## src/rtl/sipo_pkg.sv

```systemverilog
// Shared constants for the serial frame receiver: FSM state encoding and line levels.
package sipo_pkg;
  localparam logic [1:0] ST_IDLE = 2'd0;
  localparam logic [1:0] ST_DATA = 2'd1;
  localparam logic [1:0] ST_PAR  = 2'd2;
  localparam logic [1:0] ST_STOP = 2'd3;

  localparam logic START_BIT = 1'b0;
  localparam logic STOP_BIT  = 1'b1;
endpackage

```

## src/rtl/sipo_shreg.sv

```systemverilog
// WIDTH-bit MSB-first shift register with shift enable and async active-high clear.
module sipo_shreg #(
  parameter int WIDTH = 4
) (
  input  logic             clk,
  input  logic             clr,
  input  logic             en,
  input  logic             din,
  output logic [WIDTH-1:0] q
);
  always_ff @(posedge clk or posedge clr) begin
    if (clr)     q <= '0;
    else if (en) q <= {q[WIDTH-2:0], din};
  end
endmodule

```

## src/rtl/sipo_frame_rx.sv

```systemverilog
// Serial frame receiver: start bit, WIDTH data bits MSB first, stop bit; valid/ack holding register.
// Define SIPO_FRAME_RX_PARITY_EN to expect an even-parity bit before the stop bit (adds perr).
module sipo_frame_rx
  import sipo_pkg::*;
#(
  parameter int WIDTH = 4
) (
  input  logic             clk,
  input  logic             clr,
  input  logic             sft,
  input  logic             sin,
  input  logic             ack,
  output logic [WIDTH-1:0] qrx,
  output logic             dvalid,
  output logic             busy,
  output logic             ferr,
`ifdef SIPO_FRAME_RX_PARITY_EN
  output logic             perr,
`endif
  output logic             ovr
);
  localparam int CW = (WIDTH > 1) ? $clog2(WIDTH) : 1;
`ifdef SIPO_FRAME_RX_PARITY_EN
  localparam logic [1:0] ST_AFTER_DATA = ST_PAR;
`else
  localparam logic [1:0] ST_AFTER_DATA = ST_STOP;
`endif

  logic [1:0]       state, nstate;
  logic [CW-1:0]    cnt, ncnt;
  logic [WIDTH-1:0] shreg;
  logic             last, good_stop, bad_stop, load;

  sipo_shreg #(.WIDTH(WIDTH)) u_shreg (
    .clk (clk),
    .clr (clr),
    .en  (sft && (state == ST_DATA)),
    .din (sin),
    .q   (shreg)
  );

  assign last      = (cnt == CW'(WIDTH - 1));
  assign busy      = (state != ST_IDLE);
  assign good_stop = sft && (state == ST_STOP) && (sin == STOP_BIT);
  assign bad_stop  = sft && (state == ST_STOP) && (sin != STOP_BIT);
  // A pending word blocks the load unless the consumer acks on this very edge.
  assign load      = good_stop && (!dvalid || ack);

  always_ff @(posedge clk or posedge clr) begin
    if (clr) begin
      state <= ST_IDLE;
      cnt   <= '0;
    end else begin
      state <= nstate;
      cnt   <= ncnt;
    end
  end

  always_comb begin
    nstate = state;
    ncnt   = cnt;
    if (sft) begin
      case (state)
        ST_IDLE: if (sin == START_BIT) begin
          nstate = ST_DATA;
          ncnt   = '0;
        end
        ST_DATA: begin
          if (last) nstate = ST_AFTER_DATA;
          else      ncnt   = cnt + CW'(1);
        end
        ST_PAR:  nstate = ST_STOP;
        // a low stop bit returns to IDLE without being taken as a start bit
        default: nstate = ST_IDLE;
      endcase
    end
  end

  always_ff @(posedge clk or posedge clr) begin
    if (clr) begin
      qrx    <= '0;
      dvalid <= 1'b0;
      ferr   <= 1'b0;
      ovr    <= 1'b0;
    end else begin
      if (load) qrx <= shreg;
      dvalid <= (dvalid && !ack) || load;
      ovr    <= (ovr && !ack) || (good_stop && dvalid && !ack);
      ferr   <= (ferr && !ack) || bad_stop;
    end
  end

`ifdef SIPO_FRAME_RX_PARITY_EN
  always_ff @(posedge clk or posedge clr) begin
    if (clr) perr <= 1'b0;
    else     perr <= (perr && !ack) || (sft && (state == ST_PAR) && (^{shreg, sin}));
  end
`endif
endmodule

```

## config.mk

```make
export PLATFORM = ihp-sg13g2
export DESIGN_NAME = sipo_frame_rx
export DESIGN_NICKNAME = d
export VERILOG_FILES = /design/src/rtl/sipo_pkg.sv /design/src/rtl/sipo_shreg.sv /design/src/rtl/sipo_frame_rx.sv
export SDC_FILE = /design/constraint.sdc
export NUM_CORES = 1
export LEC_CHECK = 0
export ABC_CLOCK_PERIOD_IN_PS = 1900
export BUFFER_PORTS_ARGS = -buffer_cell sg13g2_buf_2
export CORE_AREA = 17 17 80 83
export CTS_CLUSTER_DIAMETER = 120
export DETAILED_ROUTE_END_ITERATION = 6
export DIE_AREA = 0 0 97 100
export PLACE_DENSITY = 0.51
export SLEW_MARGIN = 20
export SYNTH_ARGS = -nofsm -noshare
export SYNTH_HDL_FRONTEND = slang
export SYNTH_SLANG_ARGS = --single-unit
```

## constraint.sdc

```tcl
create_clock -name clk -period 1.9 [get_ports clk]
set_input_delay 0.285 -clock clk [delete_from_list [all_inputs] [get_ports clk]]
set_output_delay 0.285 -clock clk [all_outputs]
set_load 0.05 [all_outputs]
```

==> flow_metrics.py, run 1 <==
metrics = {
    "place": {
        "gp_congestion": 0.459,
        "detailed_place_hpwl_mm": 1.38,
        "dpl_ws_ns": 0.819,
        "port_buffers": 12,
    },
    "global_route": {
        "grt_usage_pct": 3.02,
        "initial_antenna_violation_count": 0,
        "grt-ovfl-total": 0,
        "number_of_global_route_vias_before_repair": 440,
        "maximum_number_of_pins_on_one_net_before_global_route_repair": 9,
        "grt_pass1_wl_mm": 2.87,
    },
    "final_layout": {
        "layout-area-overhead-vs-synth_pct": 14.5,
        "layout_common_cells": "sg13g2_buf_2 (17), sg13g2_dfrbpq_1 (15), sg13g2_o21ai_1 (9)",
        "drive_above_1_share_pct": 25.7,
        "multiInputGateArea_um2": 381,
        "finalCoreUtilization_pct": 35.0,
        "mostFrequentLayoutCell": "sg13g2_buf_2",
        "n_antenna_cell": 0,
        "fill_cell_count": 253,
        "combined_flip_flop_and_latch_cell_area_um2": 735,
        "finalNetCount": 80,
    },
    "timing": {
        "number_of_max_fanout_violations_in_the_final_report": 0,
        "post-route-min-period_ns": 0.989,
        "final_critical_path_setup_slack_ns": 0.911,
        "fmax_ghz": 1.01,
        "hold_viol_final": 0,
        "setup_repair_after_global_routing_missed_its_margin": "no",
        "timing_max_transition_violations_final": 0,
        "fin_setup_tns_ns": 0,
        "timing.max_slew.rel_slack_pct": 90.6,
        "final.period_utilization_pct": 52.1,
        "setup_viol": 0,
        "clock-skew-final_ns": 0.00757,
        "worst_slew_pin_slew_ns": 0.237,
    },
    "clock_tree": {
        "cts_inserted_buffers": 5,
        "path_clk_slew_ns": 0.05,
        "cts_setup_buffers": 0,
        "postCtsResizedCells": 0,
        "cts_tree": "done",
        "cts_h_tree_depth": 2,
        "clock_sinks": 15,
        "cts_hold_buf": 0,
        "clockBufferDepth": 2,
        "insertion_delay_ns": 0.18,
        "clock-root-buffer": "sg13g2_buf_2",
    },
    "route": {
        "vias_per_cell": 5.57,
        "detailedRoute.firstIterationViolations": 17,
        "route.metal3.wl_um": 829,
        "wl_metal2_um": 936,
        "drc": 0,
        "wire_per_inst_um": 24.1,
        "via_count": 412,
        "wirelength_mm": 1.79,
        "final_antenna_net_count": 0,
        "wl_metal4_um": 21,
        "first_pass_iters": 4,
    },
    "yosys": {
        "synth_fp_nets": 60,
        "postSynthCellCount": 55,
        "post_synth.cell_area_avg_um2": 21.0,
        "post-synth-top-area-fraction_pct": 63.7,
        "ys_warn_count": 1,
        "yosysSeqAreaShare_pct": 63.7,
        "synth_top_area_cell": "sg13g2_dfrbpq_1",
        "postSynthRegisterBits": 15,
        "synth_area_leaders": "sg13g2_dfrbpq_1 (64%), sg13g2_mux2_1 (13%), sg13g2_o21ai_1 (7.1%)",
        "ys_types": 16,
        "synth.cell_area_um2": 1150,
    },
    "power": {
        "total_leakage_power_nw": 158,
        "powerDensity_nw_per_um2": 825,
        "ir_drop_uv": 3630,
    },
    "outcome": {
        "run_status": "finished clean",
    },
    "setup_path": {
        "worstPathMaxFanout": 7,
        "worstSetupEndpointType": "flip-flop",
        "worst-endpoint-required_ns": 1.96,
        "setup.worst_path.start_class": "flip-flop",
        "worstSetupPathType": "flip-flop to flip-flop",
        "cp_data_arrival_time_ns": 1.04,
    },
    "floorplan": {
        "initial_core_utilization_pct": 30.6,
        "coreArea_um2": 3770,
        "die-area_um2": 9700,
        "placementRows": 16,
        "dieHeight_um": 100,
        "tap_cells": 0,
        "io-pin-count": 13,
        "die_w_um": 97,
    },
    "run": {
        "drv.max_cap_violation_count": 0,
    },
    "hold_path": {
        "holdCritPathClass": "primary input to flip-flop",
    },
}
final timing paths:
| kind | start | endpoint | slack, ns | cells after the start |
|---|---|---|---|---|
| min | ack | dvalid | 0.26 | 2 |
| max in group asynchronous | clr | qrx[2] | 1.12 | 3 |
| max reg2reg | state[0] | qrx[0] | 0.91 | 3 |
| min reg2reg | ferr | ferr | 0.30 | 2 |
| min in group asynchronous | clr | u_shreg.q[0] | 0.47 | 2 |
| max | state[0] | qrx[0] | 0.91 | 3 |
stage by stage:
stage               total power [mW]  hold WS [ns]  std cells  cell area [µm²]
finish                          1.09         0.260         74             1320
CTS                             1.10         0.256         74             1320
detailed placement             0.981         0.283         68             1270
global placement               0.975         0.284         68             1270
global route                    1.15         0.247         74             1320
floorplan                      0.888         0.288         55             1150
metal layers:
| layer | vias up | part of all wire, % | global-route usage [%] |
|---|---|---|---|
| Metal5 | - | 0 | 0 |
| Metal4 | 0 | 1.2 | 0 |
| Metal3 | 4 | 46 | 4.94 |
| Metal2 | 171 | 52 | 7.51 |
| Metal1 | 237 | - | - |
logic make-up after synthesis:
group / count (synthesis) / synth area share (%)
buffers and inverters: 7 / 3.30
multiplexers: 8 / 12.6
flip-flops: 15 / 63.7
AND/OR/NAND/NOR: 13 / 10.4
AO/OA/AOI/OAI: 12 / 10.1
synth_stat cells:
library cell	n
sg13g2_o21ai_1	9
sg13g2_nand2_1	3
sg13g2_nor2b_1	1
sg13g2_nand3b_1	1
sg13g2_a21oi_1	1
sg13g2_mux2_1	8
sg13g2_nand2_2	1
sg13g2_nand2b_1	2
sg13g2_inv_1	7
sg13g2_nand4_1	1
sg13g2_and2_1	2
sg13g2_or2_1	1
sg13g2_a22oi_1	1
sg13g2_dfrbpq_1	15
sg13g2_nand3_1	1
sg13g2_a21oi_2	1
flip-flops by register name, indices dropped and copies added, names as in the netlist:
register   count
ferr           1
ovr            1
state          2
u_shreg.q      4
dvalid         1
qrx            4
cnt            2
worst max-delay path, cell delays in order (launching register included):
cell and delay, ns:
sg13g2_dfrbpq_1 0.27, sg13g2_nand4_1 0.23, sg13g2_a21oi_2 0.17, sg13g2_mux2_1 0.19
area by class of cell:
type | instances | area share [%]
Clock buffer | 5 | 3.43
Clock inverter | 1 | 0.412
Inverter | 7 | 2.88
Multi-Input combinational cell | 33 | 28.8
Sequential cell | 15 | 55.6
Timing Repair Buffer | 13 | 8.79
report_power, final:
| group | switching (mW) | total [mW] | internal (mW) |
|---|---|---|---|
| sequential | 0.0684 | 0.673 | 0.605 |
| clock | 0.0699 | 0.124 | 0.0536 |
| combinational | 0.171 | 0.293 | 0.122 |
Note: power is estimated with default switching activity, not from simulation.
==> run 2: changes to the inputs <==
- ABC_CLOCK_PERIOD_IN_PS: 1900 -> 1000
- clock period: 1.9 -> 1 ns (I/O delays scaled with it)
==> flow_metrics.py, run 2 (same netlist as run 1, synthesis figures left out) <==
metrics = {
    "clock_tree": {
        "cts_tree": "done",
        "cts_setup_buffers": 0,
        "path_clk_slew_ns": 0.04,
        "clock-root-buffer": "sg13g2_buf_2",
        "clock_sinks": 15,
        "cts_inserted_buffers": 5,
        "cts_hold_buf": 0,
        "cts_h_tree_depth": 2,
        "clockBufferDepth": 2,
        "insertion_delay_ns": 0.18,
        "postCtsResizedCells": 0,
    },
    "setup_path": {
        "worst-endpoint-required_ns": 0.85,
        "cp_data_arrival_time_ns": 0.76,
        "worstSetupPathType": "flip-flop to primary output",
        "worstPathMaxFanout": 6,
        "setup.worst_path.start_class": "flip-flop",
        "worstSetupEndpointType": "primary output",
    },
    "power": {
        "ir_drop_uv": 8010,
        "powerDensity_nw_per_um2": 1540,
        "total_leakage_power_nw": 156,
    },
    "route": {
        "drc": 0,
        "final_antenna_net_count": 0,
        "first_pass_iters": 5,
        "wire_per_inst_um": 23.4,
        "wirelength_mm": 1.78,
        "via_count": 437,
        "detailedRoute.firstIterationViolations": 30,
        "vias_per_cell": 5.75,
    },
    "place": {
        "detailed_place_hpwl_mm": 1.34,
        "gp_congestion": 0.459,
        "port_buffers": 12,
    },
    "global_route": {
        "grt_pass1_wl_mm": 2.89,
        "number_of_global_route_vias_before_repair": 459,
        "initial_antenna_violation_count": 0,
        "maximum_number_of_pins_on_one_net_before_global_route_repair": 9,
        "grt_usage_pct": 3.01,
        "grt-ovfl-total": 0,
    },
    "timing": {
        "final.period_utilization_pct": 91.0,
        "post-route-min-period_ns": 0.910,
        "timing.max_slew.rel_slack_pct": 90.8,
        "setup_viol": 0,
        "number_of_max_fanout_violations_in_the_final_report": 0,
        "clock-skew-final_ns": 0.00351,
        "fin_setup_tns_ns": 0,
        "timing_max_transition_violations_final": 0,
        "worst_slew_pin_slew_ns": 0.231,
        "fmax_ghz": 1.10,
        "hold_viol_final": 0,
        "setup_repair_after_global_routing_missed_its_margin": "no",
    },
    "floorplan": {
        "placementRows": 16,
        "coreArea_um2": 3770,
        "die-area_um2": 9700,
        "io-pin-count": 13,
        "dieHeight_um": 100,
        "tap_cells": 0,
        "die_w_um": 97,
        "initial_core_utilization_pct": 30.6,
    },
    "final_layout": {
        "layout-area-overhead-vs-synth_pct": 17.1,
        "n_antenna_cell": 0,
        "finalNetCount": 82,
        "mostFrequentLayoutCell": "sg13g2_buf_2",
        "layout_common_cells": "sg13g2_buf_2 (17), sg13g2_dfrbpq_1 (15), sg13g2_o21ai_1 (9)",
        "biggestRegsByFlops": "qrx: 4 flops, u_shreg.q: 4 flops",
        "finalCoreUtilization_pct": 35.8,
        "drive_above_1_share_pct": 26.3,
    },
    "outcome": {
        "run_status": "finished clean",
    },
    "hold_path": {
        "holdCritPathClass": "primary input to flip-flop",
    },
    "run": {
        "drv.max_cap_violation_count": 0,
    },
}
[run 2: worst paths after layout]
check / startpoint / to / slack, ns / cells after the start
worst max-delay path: state[0] / busy / 0.09 / 3
worst min-delay path: ack / dvalid / 0.12 / 2
worst max register to register: state[1] / qrx[0] / 0.12 / 3
worst min register to register: ferr / ferr / 0.29 / 2
max in group asynchronous: clr / qrx[2] / 0.52 / 3
min in group asynchronous: clr / cnt[1] / 0.36 / 2
[run 2: layout make-up]
cell class	count	area, µm²
clock inverter	1	5.44
fill	250	2420
clock buffer	5	45.4
timing repair buffer	15	147
multi-input combinational	33	381
inverter	7	38.1
sequential	15	735
[run 2: where the power goes]
part           switching (mW)  internal (mW)
clock network           0.128          0.102
registers               0.105           1.15
logic                   0.348          0.242
[run 2: layer usage]
metal	wire length (µm)	GRT usage, %	share of wire, %
Metal2	929	7.83	52
Metal4	18	0	1.0
Metal3	830	4.67	47
Metal5	0	0	0
[run 2: critical path, stage by stage (launching register included)]
cell and delay, ns:
sg13g2_dfrbpq_1 0.19, sg13g2_buf_1 0.14, sg13g2_or2_1 0.11, sg13g2_buf_2 0.14
[run 2: through the flow]
step | hold WS, ns | cell area (µm²) | power [mW] | setup WS (ns) | instances
floorplan | 0.231 | 1150 | 1.69 | 0.144 | 55
global placement | 0.283 | 1300 | 1.87 | 0.133 | 70
detailed placement | 0.287 | 1300 | 1.87 | 0.129 | 70
CTS | 0.112 | 1350 | 2.10 | 0.0815 | 76
global route | 0.109 | 1350 | 2.19 | 0.0128 | 76
finish | 0.120 | 1350 | 2.08 | 0.0903 | 76
==> run 3: changes to the inputs <==
- ABC_AREA: not set -> 1
- GPL_TIMING_DRIVEN: not set -> 0
- PLACE_DENSITY: 0.51 -> 0.53
==> flow_metrics.py, run 3 <==
metrics = {
    "place": {
        "port_buffers": 12,
        "gp_congestion": 0.476,
        "detailed_place_hpwl_mm": 1.44,
    },
    "power": {
        "power_mw": 1.82,
        "ir_drop_uv": 9260,
        "powerDensity_nw_per_um2": 1280,
        "internal_power_mw": 1.33,
        "p_sw_share_pct": 27.1,
        "power.share.combinational_pct": 24.0,
        "total_switching_power_mw": 0.492,
        "total_leakage_power_nw": 151,
        "p_seq_share_pct": 63.5,
        "clkPwrFrac_pct": 12.5,
    },
    "yosys": {
        "post_synth.cell_area_avg_um2": 16.0,
        "yosysSeqAreaShare_pct": 59.0,
        "synth_top_area_cell": "sg13g2_dfrbpq_1",
        "synth_area_leaders": "sg13g2_dfrbpq_1 (59%), sg13g2_nand2_1 (16%), sg13g2_nand3_1 (5.1%)",
        "synth_top_cells_by_count": "sg13g2_nand2_1 (27), sg13g2_dfrbpq_1 (15), sg13g2_inv_1 (9)",
        "postSynthRegisterBits": 15,
        "ys_warn_count": 1,
        "synth_most_common_cell": "sg13g2_nand2_1",
        "ys.flop_type": "sg13g2_dfrbpq_1",
        "post-synth-top-area-fraction_pct": 59.0,
        "synth_fp_nets": 83,
        "ys_types": 14,
        "synth.cell_area_um2": 1240,
        "postSynthCellCount": 78,
    },
    "setup_path": {
        "worstSetupEndpointType": "flip-flop",
        "setup.worst_path.start_class": "flip-flop",
        "worstPathBufferInverterCount": 0,
        "top_delay_family_on_crit_path": "simple AND/OR/NAND/NOR gates",
        "cp_data_arrival_time_ns": 0.93,
        "crit_path_top_delay_cell": "sg13g2_dfrbpq_1",
        "worstPathMaxFanout": 6,
        "max_stage_delay_ns": 0.25,
        "worst-endpoint-required_ns": 1.06,
        "cp_cell_sequence": "nand2_2 > nor3_2 > nand2_2 > nand2_1 > nand2_1",
        "worstSetupPathType": "flip-flop to flip-flop",
    },
    "global_route": {
        "number_of_global_route_vias_before_repair": 544,
        "initial_antenna_violation_count": 0,
        "grt-ovfl-total": 0,
        "grt_usage_pct": 3.05,
        "maximum_number_of_pins_on_one_net_before_global_route_repair": 9,
        "grt_pass1_wl_mm": 2.97,
    },
    "route": {
        "first_pass_iters": 4,
        "wl_metal4_um": 35,
        "final_antenna_net_count": 0,
        "detailedRoute.firstIterationViolations": 23,
        "wl_metal2_um": 943,
        "drc": 0,
        "wirelength_mm": 1.84,
        "vias_per_cell": 5.55,
        "via_count": 544,
        "wire_per_inst_um": 18.8,
        "route.metal3.wl_um": 860,
    },
    "clock_tree": {
        "cts_setup_buffers": 0,
        "cts_hold_buf": 0,
        "path_clk_slew_ns": 0.05,
        "insertion_delay_ns": 0.18,
        "cts_inserted_buffers": 5,
        "clockBufferDepth": 2,
        "clock-root-buffer": "sg13g2_buf_2",
        "cts_h_tree_depth": 2,
        "postCtsResizedCells": 0,
        "clock_sinks": 15,
        "cts_tree": "done",
    },
    "timing": {
        "clock-skew-final_ns": 0.00579,
        "number_of_max_fanout_violations_in_the_final_report": 0,
        "worst_slew_pin_slew_ns": 0.218,
        "fin_setup_tns_ns": 0,
        "setup_viol": 0,
        "hold_viol_final": 0,
        "timing_max_transition_violations_final": 0,
        "final.period_utilization_pct": 86.4,
        "timing.max_slew.rel_slack_pct": 91.3,
        "hold-worst-slack_ns": 0.181,
        "setup_repair_after_global_routing_missed_its_margin": "no",
        "fmax_ghz": 1.16,
        "post-route-min-period_ns": 0.864,
    },
    "final_layout": {
        "layout_common_cells": "sg13g2_nand2_1 (27), sg13g2_buf_2 (18), sg13g2_dfrbpq_1 (15)",
        "n_antenna_cell": 0,
        "layout-area-overhead-vs-synth_pct": 14.0,
        "drive_above_1_share_pct": 22.4,
        "finalNetCount": 104,
        "biggestRegsByFlops": "qrx: 4 flops, u_shreg.q: 4 flops",
        "mostFrequentLayoutCell": "sg13g2_nand2_1",
    },
    "floorplan": {
        "tap_cells": 0,
        "io-pin-count": 13,
        "die-area_um2": 9700,
        "dieHeight_um": 100,
        "placementRows": 16,
        "coreArea_um2": 3770,
        "initial_core_utilization_pct": 33.0,
        "die_w_um": 97,
    },
    "outcome": {
        "run_status": "finished clean",
    },
    "hold_path": {
        "holdCritPathClass": "primary input to flip-flop",
    },
    "run": {
        "drv.max_cap_violation_count": 0,
    },
}
run 3: cell count changes in the layout (fill, tap and decap cells not counted), moves of 2 or more:
cell,delta
sg13g2_nor3_1,+3
sg13g2_nor2_1,+3
sg13g2_nand2_1,+24
sg13g2_mux2_1,-7
sg13g2_nand3_1,+6
sg13g2_o21ai_1,-5
sg13g2_inv_1,+2
sg13g2_a21oi_1,+2
sg13g2_nand2b_1,-2
sg13g2_and2_1,-2
run 3: metal layers:
metal	track usage (%)	vias up	part of all wire, %
Metal2	7.73	228	51
Metal5	0	-	0.11
Metal1	-	301	-
Metal4	0	2	1.9
Metal3	4.90	13	47
run 3: final timing paths:
kind | start | endpoint | slack [ns] | cells after the start
min | ack | ovr | 0.18 | 4
max reg2reg | state[1] | qrx[2] | 0.14 | 5
min in group asynchronous | clr | u_shreg.q[3] | 0.40 | 3
max in group asynchronous | clr | ferr | 0.31 | 4
min reg2reg | qrx[0] | qrx[0] | 0.29 | 2
max | state[1] | qrx[2] | 0.14 | 5
run 3: power groups by stage:
stage,clock network (mW),logic [mW],registers [mW]
3_5_place_dp,0,0.440,1.17
3_3_place_gp,0,0.436,1.17
4_1_cts,0.241,0.442,1.16
5_1_grt,0.270,0.488,1.17
6_report,0.228,0.436,1.16
2_1_floorplan,0,0.248,1.24
run 3: worst min-delay path: cells and delay by family:
kind                   cells  cell delay [ns]
and+or+nand+nor            1             0.04
AOI/OAI and AO/OA          1             0.04
buffers and inverters      2             0.09
run 3: stage by stage:
stage / setup WS (ns) / instance area [µm²] / cells / util, %
2_1_floorplan: 0.191 / 1240 / 78 / -
3_3_place_gp: 0.134 / 1350 / 90 / 35.9
3_5_place_dp: 0.0968 / 1370 / 92 / 36.3
4_1_cts: 0.116 / 1420 / 98 / 37.6
5_1_grt: 0.0486 / 1420 / 98 / 37.6
6_report: 0.136 / 1420 / 98 / 37.6
run 3: area by class of cell:
class | instances | area (µm²)
multi-input cells | 53 | 452
plain buffers | 1 | 9.07
repair buffers | 14 | 123
fillers | 251 | 2360
inverters | 9 | 49.0
clock inverters | 1 | 5.44
clock buffers | 5 | 45.4
flip-flops and latches | 15 | 735
run 3: cells by family (layout without fill, tap and decap cells):
family | after synthesis | after routing | synth area share, %
AO/OA/AOI/OAI | 8 | 8 | 6.12
buffers and inverters | 10 | 30 | 4.66
multiplexers | 1 | 1 | 1.46
flip-flops | 15 | 15 | 59.0
AND/OR/NAND/NOR | 44 | 44 | 28.7
